File: src/rtl/hazard_ctrl.sv
// Pipeline hazard and sequencing controller.
// Stall/flush control for load-use, redirect, mul/div and dmem wait.
module hazard_ctrl #(
    parameter int REG_AW     = 5,
    parameter int MD_TIMEOUT = 64,
    parameter int CNT_W      = 32
) (
    input  logic              clk,
    input  logic              rst,
    input  logic [REG_AW-1:0] rs1_id,
    input  logic [REG_AW-1:0] rs2_id,
    input  logic              rs1_used_id,
    input  logic              rs2_used_id,
    input  logic [REG_AW-1:0] rd_ex,
    input  logic              memread_ex,
    input  logic              branch_taken_ex,
    input  logic              md_req_ex,
    input  logic              md_done,
    input  logic              dmem_req_mem,
    input  logic              dmem_ready,
    output logic              stall_if,
    output logic              stall_id,
    output logic              stall_ex,
    output logic              stall_mem,
    output logic              flush_id,
    output logic              flush_ex,
    output logic              flush_mem,
    output logic              flush_wb,
    output logic              md_go,
    output logic              md_timeout,
    output logic [CNT_W-1:0]  stall_cnt
);

    localparam int MCW = (MD_TIMEOUT > 2) ? $clog2(MD_TIMEOUT) : 1;
    localparam logic [MCW-1:0] MC_LAST = MCW'(MD_TIMEOUT - 1);

    typedef enum logic {
        RUN     = 1'b0,
        MD_WAIT = 1'b1
    } state_t;

    state_t           state_q, state_d;
    logic [MCW-1:0]   md_cnt_q, md_cnt_d;
    logic             to_q, to_d;
    logic [CNT_W-1:0] cnt_q;

    logic dm_wait;
    logic lu;
    logic md_fire;
    logic in_wait;

    assign in_wait = (state_q == MD_WAIT);
    assign dm_wait = dmem_req_mem & ~dmem_ready;
    assign lu = memread_ex & (rd_ex != '0) &
                ((rs1_used_id & (rs1_id == rd_ex)) |
                 (rs2_used_id & (rs2_id == rd_ex)));
    assign md_fire = in_wait & ~md_done & (md_cnt_q == MC_LAST);

    always_comb begin
        stall_if  = 1'b0;
        stall_id  = 1'b0;
        stall_ex  = 1'b0;
        stall_mem = 1'b0;
        flush_id  = 1'b0;
        flush_ex  = 1'b0;
        flush_mem = 1'b0;
        flush_wb  = 1'b0;
        md_go     = 1'b0;
        state_d   = state_q;
        md_cnt_d  = md_cnt_q;
        to_d      = to_q;
        if (rst) begin
            priority case (1'b1)
                dm_wait: begin
                    stall_if  = 1'b1;
                    stall_id  = 1'b1;
                    stall_ex  = 1'b1;
                    stall_mem = 1'b1;
                    flush_wb  = 1'b1;
                    // Counter parks at the limit so the timeout fires
                    // on the first cycle after the dmem wait clears.
                    if (in_wait && md_cnt_q != MC_LAST)
                        md_cnt_d = md_cnt_q + MCW'(1);
                end
                in_wait && md_done: begin
                    state_d  = RUN;
                    md_cnt_d = '0;
                end
                md_fire: begin
                    flush_ex  = 1'b1;
                    flush_mem = 1'b1;
                    to_d      = 1'b1;
                    state_d   = RUN;
                    md_cnt_d  = '0;
                end
                in_wait: begin
                    stall_if  = 1'b1;
                    stall_id  = 1'b1;
                    stall_ex  = 1'b1;
                    flush_mem = 1'b1;
                    md_cnt_d  = md_cnt_q + MCW'(1);
                end
                md_req_ex: begin
                    md_go     = 1'b1;
                    stall_if  = 1'b1;
                    stall_id  = 1'b1;
                    stall_ex  = 1'b1;
                    flush_mem = 1'b1;
                    state_d   = MD_WAIT;
                    md_cnt_d  = '0;
                end
                branch_taken_ex: begin
                    flush_id = 1'b1;
                    flush_ex = 1'b1;
                end
                lu: begin
                    stall_if = 1'b1;
                    stall_id = 1'b1;
                    flush_ex = 1'b1;
                end
                default: ;
            endcase
        end
    end

    always_ff @(posedge clk) begin
        if (!rst) begin
            state_q  <= RUN;
            md_cnt_q <= '0;
            to_q     <= 1'b0;
            cnt_q    <= '0;
        end else begin
            state_q  <= state_d;
            md_cnt_q <= md_cnt_d;
            to_q     <= to_d;
            if (stall_if && cnt_q != '1)
                cnt_q <= cnt_q + CNT_W'(1);
        end
    end

    // Registered outputs read as their reset values while rst is low.
    assign md_timeout = to_q & rst;
    assign stall_cnt  = rst ? cnt_q : '0;

endmodule
File: config.mk
export PLATFORM = ihp-sg13g2
export DESIGN_NAME = hazard_ctrl
export DESIGN_NICKNAME = d
export VERILOG_FILES = /design/src/rtl/hazard_ctrl.sv
export SDC_FILE = /design/constraint.sdc
export NUM_CORES = 1
export LEC_CHECK = 0
export BUFFER_PORTS_ARGS = -buffer_cell sg13g2_buf_2
export CAP_MARGIN = 15
export CORE_MARGIN = 24
export CORE_UTILIZATION = 35
export DETAILED_ROUTE_END_ITERATION = 7
export PLACE_DENSITY_LB_ADDON = 0.2
export SETUP_SLACK_MARGIN = 0.02
export SKIP_CTS_REPAIR_TIMING = 1
export SLEW_MARGIN = 15
export SYNTH_ARGS = -nofsm -noshare
export SYNTH_HDL_FRONTEND = slang
export SYNTH_SLANG_ARGS = --single-unit
File: constraint.sdc
create_clock -name clk -period 4.7 [get_ports clk]
set_input_delay 1.41 -clock clk [delete_from_list [all_inputs] [get_ports clk]]
set_output_delay 1.41 -clock clk [all_outputs]
set_load 0.05 [all_outputs]
==> flow_summary.yaml, run 1 <==
timing:
  period_share_pct: 89.7
  finalHoldViolCount: 0
  rsz0062_at_grt: "no"
  maxSlewHeadroom_pct: 84.2
  skew_ns: 0.00492
  fin_ws_ns: 0.483
  fmax_ghz: 0.237
  slew_violations: 0
  tns_ns: 0
  period_needed_ns: 4.22
  drv_fanout: 0
  setup_viol: 0
  tightest_slew_ns: 0.396
clock_network:
  clk_root_buffer_cell: "buf_4"
  clk_pin_slew_ns: 0.04
  clk_path_buf_depth: 2
  cts_buffers: 9
  h-tree-depth: 3
  cts_tree: "built"
  cts_sinks: 40
  clk_latency_ns: 0.23
routing:
  wl_per_cell_um: 23.3
  wl_metal2_um: 5970
  dr.pass1.iters: 4
  ant_nets: 0
  metal4_length_um: 213
  via_per_inst: 5.44
  dr_wl_metal3_um: 3850
  wl_um: 10000
  drt_iter0_drc: 115
  vias: 2341
  drc: 0
global_routing:
  grt_pass1_vias: 2442
  gr-usage-all-layers_pct: 5.23
  antenna_found_initial: 0
  grt_pass1_wl_um: 15700
  grt_max_degree: 9
  overflow: 0
placement:
  dp_slack_ns: 0.430
  io_buffers: 66
  place.gp.congestion: 0.480
  dp_hpwl_um: 8290
logic_synthesis:
  synth-compound-area-share_pct: 10.4
  synth_xor_area_share_pct: 7.68
  synthCells: 316
  avgSynthCellArea_um2: 14.9
  seq_area_frac_synth_pct: 41.5
  synth_comb_area_leader: "simple AND/OR/NAND/NOR gates"
  synth-seq-cells: 40
  synth_simple_gate_area_share_pct: 28.9
  yosysWarnings: 1
  synth_area_um2: 4720
  synthDistinctLibCells: 31
  muxShareOfSynthArea_pct: 6.53
worst_setup_path:
  critical-path-top-delay-family: "simple AND/OR/NAND/NOR gates"
  ff2ff_path_depth: 9
  path_cells: "buf_2, xor2_1, nor4_1, a22oi_1, nor4_1, nor2_1, inv_1, buf_2"
  cp_slowest_cell: "nor4_1"
  path_buf_inv: 3
  required_ns: 3.29
  critical_path_class: "in2out"
  cp.depth: 8
  cp.arrival_ns: 2.81
  crit_fanout: 7
  worstSetupEndpointType: "output pin"
  worst_path_largest_cell_delay_ns: 0.31
  cp-start-kind: "primary input"
layout:
  syn_to_final_growth_pct: 20.6
  drive_gt1_share_pct: 17.9
  fin_nets: 457
  diodes: 0
  final_cell_mix: "buf_2, dfrbpq_1, tiehi"
  nFillCells: 845
  layout_commonest_cell: "buf_2"
run_status:
  status: "completed"
min_path:
  hp-class: "reg2reg"
  hold_path_depth: 2
job:
  cap_violations: 0
die:
  core_area_um2: 13200
  start_util_pct: 35.9
  die-area_um2: 27000
  dieHeight_um: 164
  io_pins: 67
  taps: 0
  num_rows: 30
  die_x_um: 164
pwr:
  leakagePower_nw: 484
  peakVddDrop_mv: 1.83
  power.density_nw_per_um2: 121
-- path summary, 6_finish.rpt --
kind,end,from,slack [ns]
worst max-delay path,stall_if,rd_ex[1],0.48
worst min-delay path,md_cnt_q[5]$_SDFFE_PN0P_,md_cnt_q[5]$_SDFFE_PN0P_,0.32
worst max register to register,cnt_q[10]$_SDFFE_PN0P_,cnt_q[0]$_SDFFE_PN0P_,1.93
worst min register to register,md_cnt_q[5]$_SDFFE_PN0P_,md_cnt_q[5]$_SDFFE_PN0P_,0.32
-- routing by layer --
metal | track usage (%) | up-vias | part of all wire (%)
Metal2 | 14.4 | 1020 | 59
Metal3 | 7.22 | 24 | 38
Metal4 | 0.153 | 0 | 2.1
Metal1 | - | 1297 | -
Metal5 | 0 | - | 0
-- where the power goes --
part,internal (mW),total [mW],switching (mW)
registers,0.467,0.472,0.00504
logic,0.0270,0.0699,0.0428
clock network,0.0702,0.148,0.0771
total,0.564,0.689,0.125
-- stage by stage --
step | hold WS [ns] | cell area (µm²) | power [mW] | cells | utilization, %
global route | 0.353 | 5690 | 0.715 | 430 | 43.2
finish | 0.321 | 5690 | 0.689 | 430 | 43.2
CTS | 0.328 | 5690 | 0.695 | 430 | 43.2
detailed placement | 0.317 | 5560 | 0.548 | 421 | 42.2
floorplan | 0.289 | 5010 | 0.528 | 355 | -
global placement | 0.310 | 5560 | 0.547 | 421 | 42.2
-- Yosys cell counts --
| library cell | n | area [µm²] |
|---|---|---|
| a21oi_1 | 20 | 181 |
| tiehi | 1 | 7.26 |
| or3_1 | 2 | 25.4 |
| nor2_1 | 31 | 225 |
| nand4_1 | 15 | 163 |
| nor3_1 | 9 | 81.6 |
| and2_1 | 35 | 318 |
| buf_8 | 2 | 47.2 |
| nor4_1 | 4 | 43.5 |
| nand3b_1 | 1 | 12.7 |
| dfrbpq_1 | 40 | 1960 |
| buf_1 | 8 | 58.1 |
| nand2_1 | 23 | 167 |
| nand3_1 | 8 | 72.6 |
| nand2b_1 | 8 | 72.6 |
| inv_1 | 18 | 98.0 |
| nor4_2 | 1 | 21.8 |
| buf_4 | 1 | 14.5 |
| or4_1 | 1 | 14.5 |
| xnor2_1 | 12 | 174 |
| xor2_1 | 13 | 189 |
| or2_1 | 4 | 36.3 |
| a22oi_1 | 5 | 54.2 |
| and2_2 | 1 | 10.9 |
| nor2b_1 | 5 | 45.4 |
| a21o_1 | 6 | 76.2 |
| and4_1 | 2 | 29.0 |
| o21ai_1 | 20 | 181 |
| and3_1 | 2 | 25.4 |
| mux2_1 | 17 | 308 |
| buf_2 | 1 | 9.07 |
-- cell families after synthesis --
| logic type | Yosys count |
|---|---|
| compound gates | 51 |
| xor+xnor | 25 |
| buf+inv | 30 |
| flops | 40 |
| mux | 17 |
| other cells | 1 |
| simple gates | 152 |
-- worst min-delay path: cells and delay by family (launching register included) --
kind	cells	cell delay, ns
DFF	1	0.19
AOI/OAI and AO/OA	2	0.09
-- final cells by class --
type,instances,area [µm²],share of cell area (%)
inverter,18,98.0,1.72
multi-input combinational,245,2530,44.4
tie,40,290,5.10
timing repair buffer,78,686,12.0
sequential,40,1960,34.4
clock buffer,9,131,2.29
-- registers in the layout, summed over array words and instances (netlist names) --
| register | flops |
|---|---|
| to_q | 1 |
| in_wait | 1 |
| cnt_q | 32 |
| md_cnt_q | 6 |
(Power assumes the default switching activity.)
==> run 2: changes to the inputs <==
--- a/config.mk
+++ b/config.mk
@@ -5,13 +5,12 @@
 export SDC_FILE = /design/constraint.sdc
 export NUM_CORES = 1
 export LEC_CHECK = 0
-export BUFFER_PORTS_ARGS = -buffer_cell sg13g2_buf_2
+export BUFFER_PORTS_ARGS = -buffer_cell sg13g2_buf_4
 export CAP_MARGIN = 15
 export CORE_MARGIN = 24
 export CORE_UTILIZATION = 35
 export DETAILED_ROUTE_END_ITERATION = 7
 export PLACE_DENSITY_LB_ADDON = 0.2
-export SETUP_SLACK_MARGIN = 0.02
 export SKIP_CTS_REPAIR_TIMING = 1
 export SLEW_MARGIN = 15
 export SYNTH_ARGS = -nofsm -noshare
==> flow_summary.yaml, run 2 (synthesis results as in run 1) <==
run_status:
  status: "completed"
layout:
  diodes: 0
  postLayoutCellArea_um2: 6050
  fin_nets: 457
  drive_gt1_share_pct: 17.9
  largest_reg_flops: 32
  top_regs: "cnt_q: 32 flops, md_cnt_q: 6 flops"
  final_cell_mix: "buf_4, dfrbpq_1, tiehi"
  layout_commonest_cell: "buf_4"
  nFillCells: 826
  syn_to_final_growth_pct: 28.2
  final_util_pct: 46.0
  largest_register: "cnt_q"
pwr:
  power.density_nw_per_um2: 115
  peakVddDrop_mv: 1.87
  leakagePower_nw: 472
routing:
  drt_iter0_drc: 116
  via_per_inst: 5.53
  ant_nets: 0
  vias: 2379
  wl_um: 10000
  dr.pass1.iters: 4
  wl_per_cell_um: 23.3
  drc: 0
global_routing:
  grt_pass1_wl_um: 15900
  antenna_found_initial: 0
  grt_max_degree: 9
  gr-usage-all-layers_pct: 5.28
  grt_pass1_vias: 2395
  overflow: 0
timing:
  period_needed_ns: 4.19
  tns_ns: 0
  setup_viol: 0
  fmax_ghz: 0.238
  finalHoldViolCount: 0
  skew_ns: 0.00497
  hold_ws_ns: 0.328
  tightest_slew_ns: 0.380
  slew_violations: 0
  rsz0062_at_grt: "no"
  drv_fanout: 0
  maxSlewHeadroom_pct: 84.9
  period_share_pct: 89.2
worst_setup_path:
  worst_path_largest_cell_delay_ns: 0.29
  cp_slowest_cell: "nor4_1"
  path_cells: "buf_4, xor2_1, nor4_1, a22oi_1, nor4_1, nor2_1, inv_1, buf_4"
  cp.arrival_ns: 2.78
  critPathLaunch: "rd_ex[4]"
  worstSetupEndpointType: "output pin"
  reg2reg_to: "cnt_q[13]$_SDFFE_PN0P_"
  ff2ff_path_depth: 9
  regToRegSetupSlack_ns: 1.92
  critical_path_class: "in2out"
  required_ns: 3.29
  r2r-start: "cnt_q[0]$_SDFFE_PN0P_"
  crit_fanout: 7
  crit_end: "stall_if"
  cp-start-kind: "primary input"
die:
  io_pins: 67
  taps: 0
  core_area_um2: 13200
  num_rows: 30
  die_x_um: 164
  start_util_pct: 35.9
  die-area_um2: 27000
  dieHeight_um: 164
clock_network:
  clk_root_buffer_cell: "buf_4"
  cts_sinks: 40
  h-tree-depth: 3
  cts_tree: "built"
  clk_latency_ns: 0.23
  cts_buffers: 9
  clk_pin_slew_ns: 0.04
  clk_path_buf_depth: 2
placement:
  dp_hpwl_um: 8230
  place_area_um2: 5920
  place.gp.congestion: 0.462
  io_buffers: 66
min_path:
  hp-class: "reg2reg"
job:
  cap_violations: 0
==> run 2: metal layers <==
metal / global-route usage, % / wire length, µm / vias to the layer above
Metal1: - / - / 1297
Metal2: 14.4 / 5680 / 1025
Metal3: 7.37 / 3950 / 55
Metal4: 0.170 / 385 / 2
Metal5: 0 / 2 / -
==> run 2: stage by stage <==
step                      power [mW]  worst slack (ns)  std cells
after floorplan                0.528             0.544        355
after global placement         0.555             0.495        421
after detailed placement       0.556             0.434        421
after CTS                      0.703             0.438        430
after global routing           0.726             0.262        430
final                          0.697             0.506        430
==> run 2: report_power, final <==
group          internal, mW  total, mW  switching [mW]
Sequential            0.467      0.472         0.00512
Clock                0.0702      0.148          0.0770
Combinational        0.0342     0.0775          0.0433
==> run 2: worst max-delay path, delay by kind of cell <==
family	cells	cell delay [ns]
AO/OA/AOI/OAI	1	0.12
buffers and inverters	3	0.45
AND/OR/NAND/NOR	3	0.70
XOR/XNOR	1	0.11
==> run 2: how the worst min path moves through the flow <==
stage	startpoint	to	slack [ns]	cells past startpoint
2_1_floorplan	md_cnt_q[5]$_SDFFE_PN0P_	md_cnt_q[5]$_SDFFE_PN0P_	0.29	2
3_3_place_gp	md_cnt_q[2]$_SDFFE_PN0P_	md_cnt_q[2]$_SDFFE_PN0P_	0.31	2
3_5_place_dp	md_cnt_q[2]$_SDFFE_PN0P_	md_cnt_q[2]$_SDFFE_PN0P_	0.32	2
4_1_cts	md_cnt_q[2]$_SDFFE_PN0P_	md_cnt_q[2]$_SDFFE_PN0P_	0.33	2
5_1_grt	md_cnt_q[2]$_SDFFE_PN0P_	md_cnt_q[2]$_SDFFE_PN0P_	0.35	2
6_report	md_cnt_q[2]$_SDFFE_PN0P_	md_cnt_q[2]$_SDFFE_PN0P_	0.33	2
==> run 2: cell type report <==
type	count	area, µm²	share of cell area (%)
tie cells	40	290	4.80
flip-flops and latches	40	1960	32.4
repair buffers	78	1050	17.3
clock buffers	9	131	2.16
multi-input cells	245	2530	41.8
inverters	18	98.0	1.62
==> run 3: changes to the inputs <==
--- a/config.mk
+++ b/config.mk
@@ -11,6 +11,7 @@
 export CORE_UTILIZATION = 35
 export DETAILED_ROUTE_END_ITERATION = 7
 export PLACE_DENSITY_LB_ADDON = 0.2
+export RECOVER_POWER = 25
 export SKIP_CTS_REPAIR_TIMING = 1
 export SLEW_MARGIN = 15
 export SYNTH_ARGS = -nofsm -noshare
==> flow_summary.yaml, run 3 (synthesis results as in run 1) <==
run_status:
  status: "completed"
placement:
  placed_cells: 421
  dp_hpwl_um: 8230
  place.gp.congestion: 0.462
  io_buffers: 66
worst_setup_path:
  worst_path_largest_cell_delay_ns: 0.29
  cp_slowest_cell: "nor4_1"
  path_buf_inv: 3
  cp.arrival_ns: 2.84
  cp-start-kind: "primary input"
  crit_fanout: 7
  path_cells: "buf_1, xor2_1, nor4_1, a22oi_1, nor4_1, nor2_1, inv_1, buf_4"
  critical-path-top-delay-family: "simple AND/OR/NAND/NOR gates"
  worstSetupEndpointType: "output pin"
  cp.depth: 8
  ff2ff_path_depth: 9
  path_common_cell: "nor4_1"
  critical_path_class: "in2out"
  required_ns: 3.29
clock_network:
  clk_root_buffer_cell: "buf_4"
  clk_pin_slew_ns: 0.04
  cts_buffers: 9
  cts_sinks: 40
  clk_latency_ns: 0.23
  clk_path_buf_depth: 2
  cts_tree: "built"
  h-tree-depth: 3
timing:
  maxSlewHeadroom_pct: 84.9
  setup_viol: 0
  tightest_slew_ns: 0.379
  period_needed_ns: 4.25
  fmax_ghz: 0.235
  tns_ns: 0
  skew_ns: 0.00484
  rsz0062_at_grt: "no"
  period_share_pct: 90.4
  slew_violations: 0
  drv_fanout: 0
  finalHoldViolCount: 0
global_routing:
  gr-usage-all-layers_pct: 5.28
  grt_max_degree: 9
  antenna_found_initial: 0
  grt_pass1_wl_um: 15900
  overflow: 0
  grt_pass1_vias: 2395
min_path:
  hp-class: "reg2reg"
  hold_path_depth: 2
layout:
  diodes: 0
  top_regs: "cnt_q: 32 flops, md_cnt_q: 6 flops"
  layout_commonest_cell: "buf_4"
  largest_register: "cnt_q"
  largest_reg_flops: 32
  syn_to_final_growth_pct: 27.8
  fin_nets: 457
  finalNonFillerCells: 430
  final_cell_mix: "buf_4, dfrbpq_1, tiehi"
  drive_gt1_share_pct: 17.0
pwr:
  combPwrFrac_pct: 11.0
  p_sw_uw: 125
  pwr-share-clk_pct: 21.2
  swShare_pct: 18.0
  power_frac_seq_pct: 67.8
  leakagePower_nw: 472
  internal_power_uw: 570
  peakVddDrop_mv: 1.87
  power.density_nw_per_um2: 115
routing:
  ant_nets: 0
  vias: 2362
  wl_per_cell_um: 23.3
  via_per_inst: 5.49
  dr.pass1.iters: 4
  drc: 0
  wl_um: 10000
  drt_iter0_drc: 128
die:
  dieHeight_um: 164
  io_pins: 67
  taps: 0
  start_util_pct: 35.9
  core_area_um2: 13200
  die_x_um: 164
  die-area_um2: 27000
  num_rows: 30
job:
  cap_violations: 0
[run 3: power by group through the flow]
stage	logic, mW	clock network (mW)	registers, mW
2_1_floorplan	0.0515	0	0.476
3_3_place_gp	0.0771	0	0.478
3_5_place_dp	0.0780	0	0.478
4_1_cts	0.0780	0.153	0.472
5_1_grt	0.0840	0.169	0.472
6_report	0.0769	0.147	0.472
[run 3: stage by stage]
step / hold slack [ns] / util [%] / setup slack (ns) / cell area, µm² / power (mW)
finish: 0.328 / 45.8 / 0.452 / 6040 / 0.696
global route: 0.353 / 45.8 / 0.216 / 6040 / 0.725
CTS: 0.328 / 46.0 / 0.438 / 6050 / 0.703
detailed placement: 0.316 / 45.0 / 0.434 / 5920 / 0.556
global placement: 0.309 / 45.0 / 0.495 / 5920 / 0.555
floorplan: 0.289 / - / 0.544 / 5010 / 0.528
[run 3: final timing paths]
kind	endpoint	slack (ns)	from
setup / recovery	stall_if	0.45	rd_ex[4]
setup reg to reg	cnt_q[13]$_SDFFE_PN0P_	1.92	cnt_q[0]$_SDFFE_PN0P_
hold / removal	md_cnt_q[2]$_SDFFE_PN0P_	0.33	md_cnt_q[2]$_SDFFE_PN0P_
hold reg to reg	md_cnt_q[2]$_SDFFE_PN0P_	0.33	md_cnt_q[2]$_SDFFE_PN0P_
[run 3: worst min-delay path, cell delays in order (launching register included)]
cell	delay [ns]
dfrbpq_1	0.19
o21ai_1	0.05
a21oi_1	0.05
[run 3: final cells by class]
| cell class | count | area, µm² |
|---|---|---|
| Multi-Input combinational cell | 245 | 2530 |
| Timing Repair Buffer | 78 | 1030 |
| Tie cell | 40 | 290 |
| Inverter | 18 | 98.0 |
| Fill cell | 829 | 7140 |
| Sequential cell | 40 | 1960 |
| Clock buffer | 9 | 131 |
[run 3: metal layers]
layer / vias to the layer above / routed length (µm) / GRT usage (%)
Metal5: - / 2 / 0
Metal4: 2 / 299 / 0.170
Metal3: 40 / 3950 / 7.37
Metal2: 1023 / 5780 / 14.4
Metal1: 1297 / - / -
